$ cat src/rtl/scad_loop_unit.sv
// ---------------------------------------------------------------------------
// scad_loop_unit
//
// Shift-count / exponent datapath for the EBOX SCD area. Contains the W-bit
// SCAD adder with its A/B operand muxes, the SC and FE registers, and a
// count-down loop sequencer. The sequencer replaces microcode SC-decrement
// loops for shift, normalize and divide steps.
//
// Parameters
//   W      width of SCAD, SC and FE (arithmetic mod 2^W, MSB is the sign)
//   LIMIT  signed threshold for sc_ge_limit_h, 0 < LIMIT < 2^(W-1)
//
// Ports
//   clk3_scd_h        clock, all state changes on the rising edge
//   mr_reset_01_h     synchronous active-high reset
//   cram_scada_sel_h  A operand: 0=FE 1=ar_exp 2=ar_pos 3=cram_nr
//   cram_scadb_sel_h  B operand: 0=SC 1=cram_nr 2=ar_exp 3=zero
//   cram_scad_op_h    0=A 1=A+B 2=A-B 3=A+1 4=A-1 5=A|B 6=A&B 7=B
//   cram_nr_h         microcode magic number
//   ar_exp_h          sign-extended exponent field from AR
//   ar_pos_h          position/size field from AR
//   sc_load_h         SC <- SCAD
//   fe_load_h         FE <- SCAD (live in every state)
//   loop_start_h      SC <- SCAD and start the count-down
//   loop_abort_h      terminate the loop without a done pulse
//   step_en_h         allow one loop decrement this cycle
//   scad_h            combinational SCAD result
//   sc_h, fe_h        registers
//   scd_scadEq0_l     low when scad_h is zero
//   scad_sign_h, sc_sign_h, fe_sign_h  sign bits
//   sc_ge_limit_h     signed SC >= LIMIT
//   loop_busy_h       high while the loop is running
//   loop_done_h       one-cycle completion pulse
// ---------------------------------------------------------------------------
module scad_loop_unit #(
  parameter int W     = 10,
  parameter int LIMIT = 36
) (
  input  logic         clk3_scd_h,
  input  logic         mr_reset_01_h,
  input  logic [1:0]   cram_scada_sel_h,
  input  logic [1:0]   cram_scadb_sel_h,
  input  logic [2:0]   cram_scad_op_h,
  input  logic [W-1:0] cram_nr_h,
  input  logic [W-1:0] ar_exp_h,
  input  logic [W-1:0] ar_pos_h,
  input  logic         sc_load_h,
  input  logic         fe_load_h,
  input  logic         loop_start_h,
  input  logic         loop_abort_h,
  input  logic         step_en_h,
  output logic [W-1:0] scad_h,
  output logic [W-1:0] sc_h,
  output logic [W-1:0] fe_h,
  output logic         scd_scadEq0_l,
  output logic         scad_sign_h,
  output logic         sc_sign_h,
  output logic         fe_sign_h,
  output logic         sc_ge_limit_h,
  output logic         loop_busy_h,
  output logic         loop_done_h
);

  typedef enum logic [1:0] {
    ST_IDLE = 2'd0,
    ST_RUN  = 2'd1,
    ST_DONE = 2'd2
  } state_t;

  localparam logic [W-1:0] ONE_W   = W'(1);
  localparam logic [W-1:0] LIMIT_W = W'(LIMIT);

  state_t       state_reg;
  logic [W-1:0] sc_reg;
  logic [W-1:0] fe_reg;
  logic         busy_reg;
  logic         done_reg;

  logic [W-1:0] scad_a;
  logic [W-1:0] scad_b;
  logic [W-1:0] scad_res;
  logic         scad_positive;

  // Operand muxes and SCAD function; all arithmetic wraps mod 2^W.
  always_comb begin
    scad_a = fe_reg;
    case (cram_scada_sel_h)
      2'd0: scad_a = fe_reg;
      2'd1: scad_a = ar_exp_h;
      2'd2: scad_a = ar_pos_h;
      2'd3: scad_a = cram_nr_h;
      default: scad_a = fe_reg;
    endcase

    scad_b = sc_reg;
    case (cram_scadb_sel_h)
      2'd0: scad_b = sc_reg;
      2'd1: scad_b = cram_nr_h;
      2'd2: scad_b = ar_exp_h;
      2'd3: scad_b = '0;
      default: scad_b = sc_reg;
    endcase

    scad_res = scad_a;
    case (cram_scad_op_h)
      3'd0: scad_res = scad_a;
      3'd1: scad_res = scad_a + scad_b;
      3'd2: scad_res = scad_a - scad_b;
      3'd3: scad_res = scad_a + ONE_W;
      3'd4: scad_res = scad_a - ONE_W;
      3'd5: scad_res = scad_a | scad_b;
      3'd6: scad_res = scad_a & scad_b;
      3'd7: scad_res = scad_b;
      default: scad_res = scad_a;
    endcase
  end

  // A loaded count only runs if it is strictly positive as a signed value.
  assign scad_positive = !scad_res[W-1] && (scad_res != '0);

  // Loop sequencer plus SC/FE registers. busy/done are registered copies of
  // the next state so they line up with the state without decode glitches.
  always_ff @(posedge clk3_scd_h) begin
    if (mr_reset_01_h) begin
      state_reg <= ST_IDLE;
      sc_reg    <= '0;
      fe_reg    <= '0;
      busy_reg  <= 1'b0;
      done_reg  <= 1'b0;
    end else begin
      if (fe_load_h) begin
        fe_reg <= scad_res;
      end

      case (state_reg)
        ST_RUN: begin
          // The decrement still happens in an abort cycle, so SC is left
          // holding the number of iterations that were not executed.
          if (step_en_h) begin
            sc_reg <= sc_reg - ONE_W;
          end
          if (loop_abort_h) begin
            state_reg <= ST_IDLE;
            busy_reg  <= 1'b0;
            done_reg  <= 1'b0;
          end else if (step_en_h && (sc_reg == ONE_W)) begin
            state_reg <= ST_DONE;
            busy_reg  <= 1'b0;
            done_reg  <= 1'b1;
          end
        end

        default: begin
          // IDLE and DONE behave alike; DONE always falls back to IDLE
          // unless a new loop is started.
          if (loop_start_h && !loop_abort_h) begin
            sc_reg <= scad_res;
            if (scad_positive) begin
              state_reg <= ST_RUN;
              busy_reg  <= 1'b1;
              done_reg  <= 1'b0;
            end else begin
              state_reg <= ST_DONE;
              busy_reg  <= 1'b0;
              done_reg  <= 1'b1;
            end
          end else begin
            // A start suppressed by abort must not sneak in through sc_load.
            if (sc_load_h && !loop_start_h) begin
              sc_reg <= scad_res;
            end
            state_reg <= ST_IDLE;
            busy_reg  <= 1'b0;
            done_reg  <= 1'b0;
          end
        end
      endcase
    end
  end

  assign scad_h        = scad_res;
  assign sc_h          = sc_reg;
  assign fe_h          = fe_reg;
  assign scd_scadEq0_l = (scad_res != '0);
  assign scad_sign_h   = scad_res[W-1];
  assign sc_sign_h     = sc_reg[W-1];
  assign fe_sign_h     = fe_reg[W-1];
  assign sc_ge_limit_h = ($signed(sc_reg) >= $signed(LIMIT_W));
  assign loop_busy_h   = busy_reg;
  assign loop_done_h   = done_reg;

endmodule
$ cat config.mk
export PLATFORM = ihp-sg13g2
export DESIGN_NAME = scad_loop_unit
export DESIGN_NICKNAME = d
export VERILOG_FILES = /design/src/rtl/scad_loop_unit.sv
export SDC_FILE = /design/constraint.sdc
export NUM_CORES = 1
export LEC_CHECK = 0
export BUFFER_PORTS_ARGS = -buffer_cell sg13g2_buf_4
export CAP_MARGIN = 0
export CORE_ASPECT_RATIO = 1.5
export CORE_UTILIZATION = 45
export DETAILED_ROUTE_END_ITERATION = 12
export GPL_TIMING_DRIVEN = 0
export PLACE_DENSITY = 0.67
export SYNTH_ARGS = -nofsm -noshare
export SYNTH_HDL_FRONTEND = slang
export SYNTH_SLANG_ARGS = --single-unit
export TNS_END_PERCENT = 10
$ cat constraint.sdc
create_clock -name clk3_scd_h -period 4.6 [get_ports clk3_scd_h]
set_input_delay 0.23 -clock clk3_scd_h [delete_from_list [all_inputs] [get_ports clk3_scd_h]]
set_output_delay 0.23 -clock clk3_scd_h [all_outputs]
set_load 0.05 [all_outputs]
==> run_results.csv, run 1 <==
group,metric,value,unit
synth,synth_xor_area_share,3.416,%
clocking,clock_latency,0.19,ns
critical_path,crit_family,"simple AND/OR/NAND/NOR gates",
power_and_ir_drop,p_leak,339.1,nW
timing,whs,0.2655,ns
clocking,cts_resized,0,
drt,drt_wl_total,16.05,mm
drt,drcViolationCount,0,
global_route,globalRoutemetal2Util,30.44,%
power_and_ir_drop,cell_internal_pwr,569.0,uW
layout,area_growth,26.60,%
layout,final_cells,568,
floorplan,boundaryPins,81,
synth,synthSimpleGateAreaFrac,30.97,%
power_and_ir_drop,pwr-share-comb,59.2,%
layout,drive_gt1_share,17.61,%
floorplan,die_x,125.5,um
drt,first_pass_iters,5,
power_and_ir_drop,seqPwrFrac,32.2,%
global_route,grt_overflow,0,
synth,synth_comb_area_leader,"simple AND/OR/NAND/NOR gates",
timing,setup_viol,0,
synth,yosys_warnings,1,
global_route,grt_max_degree,9,
placed_design,place_hpwl,13.71,mm
timing,report.final.slew_viol_count,0,
clocking,cts_sinks,22,
drt,ant_nets,0,
synth,syn-cell-area,0.005525,mm2
critical_path,start_kind,"input port",
critical_path,cp_max_fo,8,
clocking,numCtsBuffers,5,
synth,yosysSeqAreaShare,19.51,%
global_route,antenna_found_initial,0,
drt,viasPerCell,6.732,
power_and_ir_drop,power.density,139.5,mW/mm2
global_route,grt.busiest_layer,"Metal2",
worst_hold_path,hold_start,"mr_reset_01_h",
global_route,grt_pass1_vias,3663,
clocking,ctsHoldBuffers,0,
placed_design,place_inst,561,
floorplan,start_util,46.52,%
synth,netlist-cell-type-count,34,
critical_path,crit_type,"in -> out",
timing,worst_pin_slew,0.4673,ns
power_and_ir_drop,sw_frac_of_total,41.64,%
floorplan,rows,35,
clocking,clockBufferDepth,2,
layout,layout_commonest_cell,"buf_4",
timing,fin_worst_skew,0.001940,ns
timing,setup_tns,0,ns
drt,vias,3824,
drt,wl_per_cell,28.26,um
worst_hold_path,hold_path_class,"in -> reg",
layout,design_area,0.006995,mm2
critical_path,cp_cell_sequence,"buf_4 -> nor2b_2 -> buf_4 -> buf_1 -> a22oi_1 -> buf_2 -> buf_1 -> a21oi_1 -> nand3_1 -> o21ai_1 -> a21o_1 -> a221oi_1 -> o21ai_1 -> nand4_1 -> or2_1 -> or4_1 -> or2_1 -> buf_4",
clocking,cts_tree,"built",
clocking,path_clk_slew,0.04,ns
critical_path,worst_path_most_repeated_cell,"buf_4",
layout,antenna_cells,0,
critical_path,cp-end-kind,"output port",
placed_design,gp_congestion,0.5657,
power_and_ir_drop,p_sw,406.3,uW
placed_design,io_buffer_count,74,
critical_path,worstReg2RegStart,"sc_h[0]",
critical_path,critPathMaxStageDelay,0.33,ns
timing,finalCriticalPeriod,3.221,ns
power_and_ir_drop,ir_drop,1.451,mV
clocking,ctsHtreeMaxLevel,2,
critical_path,startpoint,"cram_scadb_sel_h[0]",
synth,syn_avg_cell_area,12.44,um2
power_and_ir_drop,clkPwrFrac,8.6,%
critical_path,required,4.37,ns
timing,final_hold_viol_count,0,
clocking,cts-root-buf,"buf_4",
clocking,cts_setup_buffers,0,
layout,fill_cells,724,
drt,first_iter_violations,345,
synth,synthCells,444,
timing,period_share,70.03,%
drt,metal2_length,8.786,mm
critical_path,slowest_stage,"nand4_1",
global_route,metal3_usage,13.08,%
critical_path,critPathArrivalTime,2.99,ns
critical_path,crit_buf_inv,6,
floorplan,core,0.01188,mm2
timing,max_slew_margin,81.36,%
timing,grt_setup_unrepaired,"no",
global_route,grt_first_pass_wirelength,24.88,mm
global_route,use_metal4,1.008,%
placed_design,placed_area,0.006911,mm2
floorplan,die_area,0.02142,mm2
timing,max_freq,310.4,MHz
layout,final_cell_mix,"buf_4, buf_1, nor2_1, o21ai_1, nand2_1",
synth,synth_compound_area_share,24.39,%
synth,ys_seq_elements,22,
synth,muxShareOfSynthArea,11.83,%
flow_run,maxCapViolations,0,
timing,fanout_violations,0,
floorplan,n_tap_cell,0,
global_route,grt.total_usage,10.51,%
outcome,status,"complete, no violations",
floorplan,fp.dieH,170.7,um
drt,metal4_length,1.557,mm
drt,dr_wl_metal3,5.708,mm
layout,nets,612,
synthesized netlist by cell type:
master	count	area, um2
nor2_1	47	341.1
o21ai_1	40	362.9
nand2_1	34	246.8
a21oi_1	33	299.4
a22oi_1	29	314.6
buf_1	25	181.4
nor2b_1	25	226.8
dfrbpq_1	22	1078
inv_1	17	92.53
a221oi_1	15	217.7
mux2_1	15	272.2
nand2b_1	15	136.1
nor3_1	15	136.1
nand3_1	13	117.9
a21o_1	12	152.4
xnor2_1	12	174.2
buf_2	11	99.79
mux4_1	10	381.0
nor4_1	8	87.09
and2_1	7	63.50
or2_1	7	63.50
and4_1	5	72.58
buf_4	5	72.58
nand3b_1	4	50.80
and3_1	3	38.10
nand4_1	3	32.66
or4_1	3	43.55
buf_8	2	47.17
or3_1	2	25.40
buf_16	1	45.36
nor2b_2	1	12.70
nor3_2	1	16.33
tiehi	1	7.258
xor2_1	1	14.52
cell type report:
type,count,area [um2],share of cell area [%]
Sequential cell,22,1078,15.41
Clock inverter,2,10.89,0.1556
Timing Repair Buffer,96,1234,17.64
Tie cell,22,159.7,2.283
Multi-Input combinational cell,360,3901,55.77
Clock buffer,5,72.58,1.038
Buffer,44,446.3,6.381
Inverter,17,92.53,1.323
power by group through the flow:
stage / sequential (mW) / combinational [mW] / clock, mW
after floorplan: 0.354 / 0.352 / 0
after global placement: 0.318 / 0.559 / 0
after detailed placement: 0.318 / 0.574 / 0
after CTS: 0.315 / 0.576 / 0.0861
after global routing: 0.318 / 0.626 / 0.0938
final: 0.315 / 0.577 / 0.0837
logic make-up (layout without fill, tap and decap cells):
| group | after synthesis | count (layout) |
|---|---|---|
| buffers and inverters | 61 | 164 |
| other | 1 | 22 |
| DFF | 22 | 22 |
| AOI/OAI and AO/OA | 129 | 129 |
| muxes | 25 | 25 |
| xor gates and xnor gates | 13 | 13 |
| and+or+nand+nor | 193 | 193 |
per-layer routing:
| layer | share of wire (%) | up-vias |
|---|---|---|
| Metal3 | 36 | 227 |
| Metal4 | 9.7 | 2 |
| Metal1 | - | 1842 |
| Metal2 | 55 | 1753 |
| Metal5 | 0.019 | - |
final timing paths:
path                        end  slack, ns  cells past startpoint
setup reg to reg   state_reg[1]       1.89                     15
hold reg to reg         fe_h[5]       0.35                      2
setup / recovery  scd_scadEq0_l       1.38                     18
hold / removal          fe_h[5]       0.27                      3
tightest hold or removal path: stages:
cell and delay [ns]:
buf_4 0.07, buf_1 0.08, nor2_1 0.04
through the flow:
stage / power [mW] / util, % / worst slack [ns]
2_1_floorplan: 0.7058 / - / 1.638
3_3_place_gp: 0.8774 / 56.85 / 1.622
3_5_place_dp: 0.8925 / 58.20 / 1.368
4_1_cts: 0.9775 / 58.90 / 1.353
5_1_grt: 1.037 / 58.90 / 1.097
6_report: 0.9756 / 58.90 / 1.379
(Power assumes the default switching activity.)
==> run 2, diff against run 1 <==
--- a/config.mk
+++ b/config.mk
@@ -5,13 +5,14 @@
 export SDC_FILE = /design/constraint.sdc
 export NUM_CORES = 1
 export LEC_CHECK = 0
+export ABC_AREA = 1
 export BUFFER_PORTS_ARGS = -buffer_cell sg13g2_buf_4
 export CAP_MARGIN = 0
 export CORE_ASPECT_RATIO = 1.5
 export CORE_UTILIZATION = 45
 export DETAILED_ROUTE_END_ITERATION = 12
 export GPL_TIMING_DRIVEN = 0
-export PLACE_DENSITY = 0.67
+export PLACE_DENSITY = 0.71
 export SYNTH_ARGS = -nofsm -noshare
 export SYNTH_HDL_FRONTEND = slang
 export SYNTH_SLANG_ARGS = --single-unit
==> constraint.sdc (replaced) <==
create_clock -name clk3_scd_h -period 2.6 [get_ports clk3_scd_h]
set_input_delay 0.13 -clock clk3_scd_h [delete_from_list [all_inputs] [get_ports clk3_scd_h]]
set_output_delay 0.13 -clock clk3_scd_h [all_outputs]
set_load 0.05 [all_outputs]
==> run 2 against run 1 <==
Sequential cell count did not move. Global-route usage fell by 0.70 points. Clock power rose by 80%. Setup slack got worse by 1.2 ns. Combinational power rose by 33%. Register-to-register slack got worse by 1.5 ns. Cell area fell by 8.9%. Final cell count rose by 3.5%. Critical endpoint unchanged. Largest power group unchanged.
==> run_results.csv, run 2 <==
group,metric,value,unit
outcome,status,"complete, no violations",
synth,synthMostInstantiatedCell,"nand2_1",
flow_run,maxCapViolations,0,
clocking,clockBufferDepth,2,
floorplan,boundaryPins,81,
drt,wl_per_cell,23.50,um
synth,synthTopCellsByCount,"nand2_1, inv_1, o21ai_1, a21oi_1, nand3_1",
synth,syn_avg_cell_area,10.56,um2
power_and_ir_drop,total_power,1.462,mW
critical_path,crit_type,"reg -> out",
synth,netlist_top_cells_area,"dfrbpq_1, nand2_1, o21ai_1, a21oi_1, nand3_1",
synth,synth_top_area_share,22.44,%
timing,report.final.slew_viol_count,0,
drt,metal2_length,8.223,mm
floorplan,n_tap_cell,0,
critical_path,crit_family,"simple AND/OR/NAND/NOR gates",
clocking,path_clk_slew,0.04,ns
timing,setup_viol,0,
synth,yosys_warnings,1,
clocking,ctsHtreeMaxLevel,2,
drt,drcViolationCount,0,
floorplan,start_util,45.84,%
floorplan,die_area,0.01928,mm2
layout,final_cells,588,
worst_hold_path,hold_path_class,"in -> reg",
critical_path,cp_cell_sequence,"inv_1 -> nor3_1 -> nor3_2 -> buf_1 -> nand4_1 -> buf_2 -> nor2_2 -> inv_1 -> nand3_1 -> nand2_2 -> nor2_2 -> nand2b_1 -> nand3_1 -> nand3_1 -> nand2_2 -> nor2_1 -> nand2_1 -> nor2_1 -> nand2_2 -> nand2b_1 -> buf_4",
placed_design,gp_congestion,0.5282,
layout,drive_gt1_share,21.60,%
global_route,grt.total_usage,9.810,%
synth,synthFlopType,"dfrbpq_1",
critical_path,crit_buf_inv,5,
drt,vias,3368,
global_route,grt_overflow,0,
placed_design,place_hpwl,12.26,mm
clocking,numCtsBuffers,5,
layout,fill_cells,658,
drt,drt_wl_total,13.82,mm
drt,first_iter_violations,278,
critical_path,critPathMaxStageDelay,0.22,ns
global_route,antenna_found_initial,0,
global_route,grt_first_pass_wirelength,20.78,mm
critical_path,critPathArrivalTime,2.26,ns
clocking,clock_latency,0.19,ns
layout,layout_commonest_cell,"nand2_1",
drt,first_pass_iters,4,
synth,yosysSeqAreaShare,22.44,%
layout,area_growth,32.64,%
layout,design_area,0.006370,mm2
floorplan,die_x,119.4,um
timing,finalWorstSetupSlack,0.2091,ns
floorplan,fp.dieH,161.5,um
timing,fanout_violations,0,
placed_design,dp_slack,0.2151,ns
critical_path,slowest_stage,"dfrbpq_1",
placed_design,placed_area,0.006211,mm2
synth,ys_seq_elements,22,
drt,dr_wl_metal3,4.504,mm
timing,worst_pin_slew,0.3168,ns
global_route,grt_max_degree,9,
timing,fin_worst_skew,0.003548,ns
timing,setup_tns,0,ns
timing,final_hold_viol_count,0,
global_route,grt_pass1_vias,3143,
timing,max_freq,418.3,MHz
clocking,cts_sinks,22,
timing,period_share,91.96,%
placed_design,io_buffer_count,77,
timing,max_slew_margin,87.36,%
layout,final_cell_mix,"nand2_1, buf_4, inv_1, o21ai_1",
synth,netlist-cell-type-count,31,
layout,nets,632,
critical_path,cp-end-kind,"output port",
synth,synthCells,455,
power_and_ir_drop,p_leak,283.8,nW
critical_path,required,2.47,ns
power_and_ir_drop,power.density,229.5,mW/mm2
drt,viasPerCell,5.728,
drt,metal4_length,1.092,mm
floorplan,rows,33,
power_and_ir_drop,ir_drop,5.776,mV
critical_path,cp_max_fo,5,
drt,ant_nets,0,
timing,grt_setup_unrepaired,"yes",
clocking,cts_tree,"built",
placed_design,place_inst,572,
timing,finalCriticalPeriod,2.391,ns
floorplan,core,0.01048,mm2
layout,antenna_cells,0,
critical_path,start_kind,"register",
synth,yosys.area.top_type,"dfrbpq_1",
clocking,cts-root-buf,"buf_4",
synth,syn-cell-area,0.004803,mm2
run 2: cell count changes in the layout (fill, tap and decap cells not counted), sizes merged, moves of 11 or more:
cell    change
nand3      +23
nor2b      -15
nand2      +95
buf        -18
a221oi     -14
a21o       -11
inv        +39
mux2       -15
nor3       -12
run 2: metal layers:
metal	global-route usage, %	share of wire, %
Metal3	11.44	33
Metal5	0	0
Metal4	0.9908	7.9
Metal2	28.95	60
run 2: cells by family (layout without fill, tap and decap cells):
group | count (synthesis) | count (layout) | synth area share (%)
buf+inv | 73 | 185 | 10.39
xor+xnor | 10 | 10 | 3.023
flops | 22 | 22 | 22.44
compound gates | 108 | 108 | 21.48
simple gates | 241 | 241 | 42.51
other cells | 1 | 22 | 0.1511
run 2: final timing paths:
| check | from | endpoint | slack [ns] | depth (start not counted) |
|---|---|---|---|---|
| max | sc_h[2] | scd_scadEq0_l | 0.21 | 21 |
| min | mr_reset_01_h | sc_h[0] | 0.07 | 2 |
| max reg2reg | sc_h[2] | sc_h[9] | 0.44 | 25 |
| min reg2reg | fe_h[6] | fe_h[6] | 0.35 | 2 |
run 2: through the flow:
step | utilization (%) | hold slack, ns
2_1_floorplan | - | 0.1858
3_3_place_gp | 57.96 | 0.2688
3_5_place_dp | 59.27 | 0.2666
4_1_cts | 60.07 | 0.06445
5_1_grt | 60.80 | 0.06359
6_report | 60.80 | 0.06957
run 2: cell type report:
type	instances	area, um2	area share (%)
plain buffers	17	177.8	2.791
clock buffers	5	72.58	1.139
clock inverters	2	10.89	0.1709
inverters	56	321.1	5.041
multi-input cells	359	3222	50.58
flip-flops and latches	22	1081	16.98
tie cells	22	159.7	2.506
repair buffers	105	1325	20.79
run 2: worst register-to-register path: stages (launching register included):
cell      delay, ns
dfrbpq_1       0.22
inv_1          0.08
nor3_1         0.06
nor3_2         0.13
buf_1          0.11
nand4_1        0.12
buf_2          0.12
nor2_2         0.07
inv_1          0.05
nand3_1        0.05
nand2_2        0.07
nor2_2         0.08
nand2b_1       0.12
nor2_2         0.05
nand2_2        0.04
nand2_1        0.06
nand2_2        0.05
nand2_2        0.05
nand2_1        0.04
nand2_1        0.04
nor2b_1        0.08
nor2b_2        0.10
buf_1          0.12
nand2_1        0.05
nand2_1        0.04
a21oi_1        0.05
run 2: timing repair:
item / CTS / global route
hold buffers: 0 / 0
resized for setup: 0 / 4
setup endpoints to repair: 0 / 3
setup buffers: 0 / 9
run 2: power breakdown:
| group | total [mW] | switching, mW | internal [mW] |
|---|---|---|---|
| sequential | 0.545 | 0.0355 | 0.509 |
| combinational | 0.765 | 0.480 | 0.285 |
| clock | 0.151 | 0.0778 | 0.0733 |
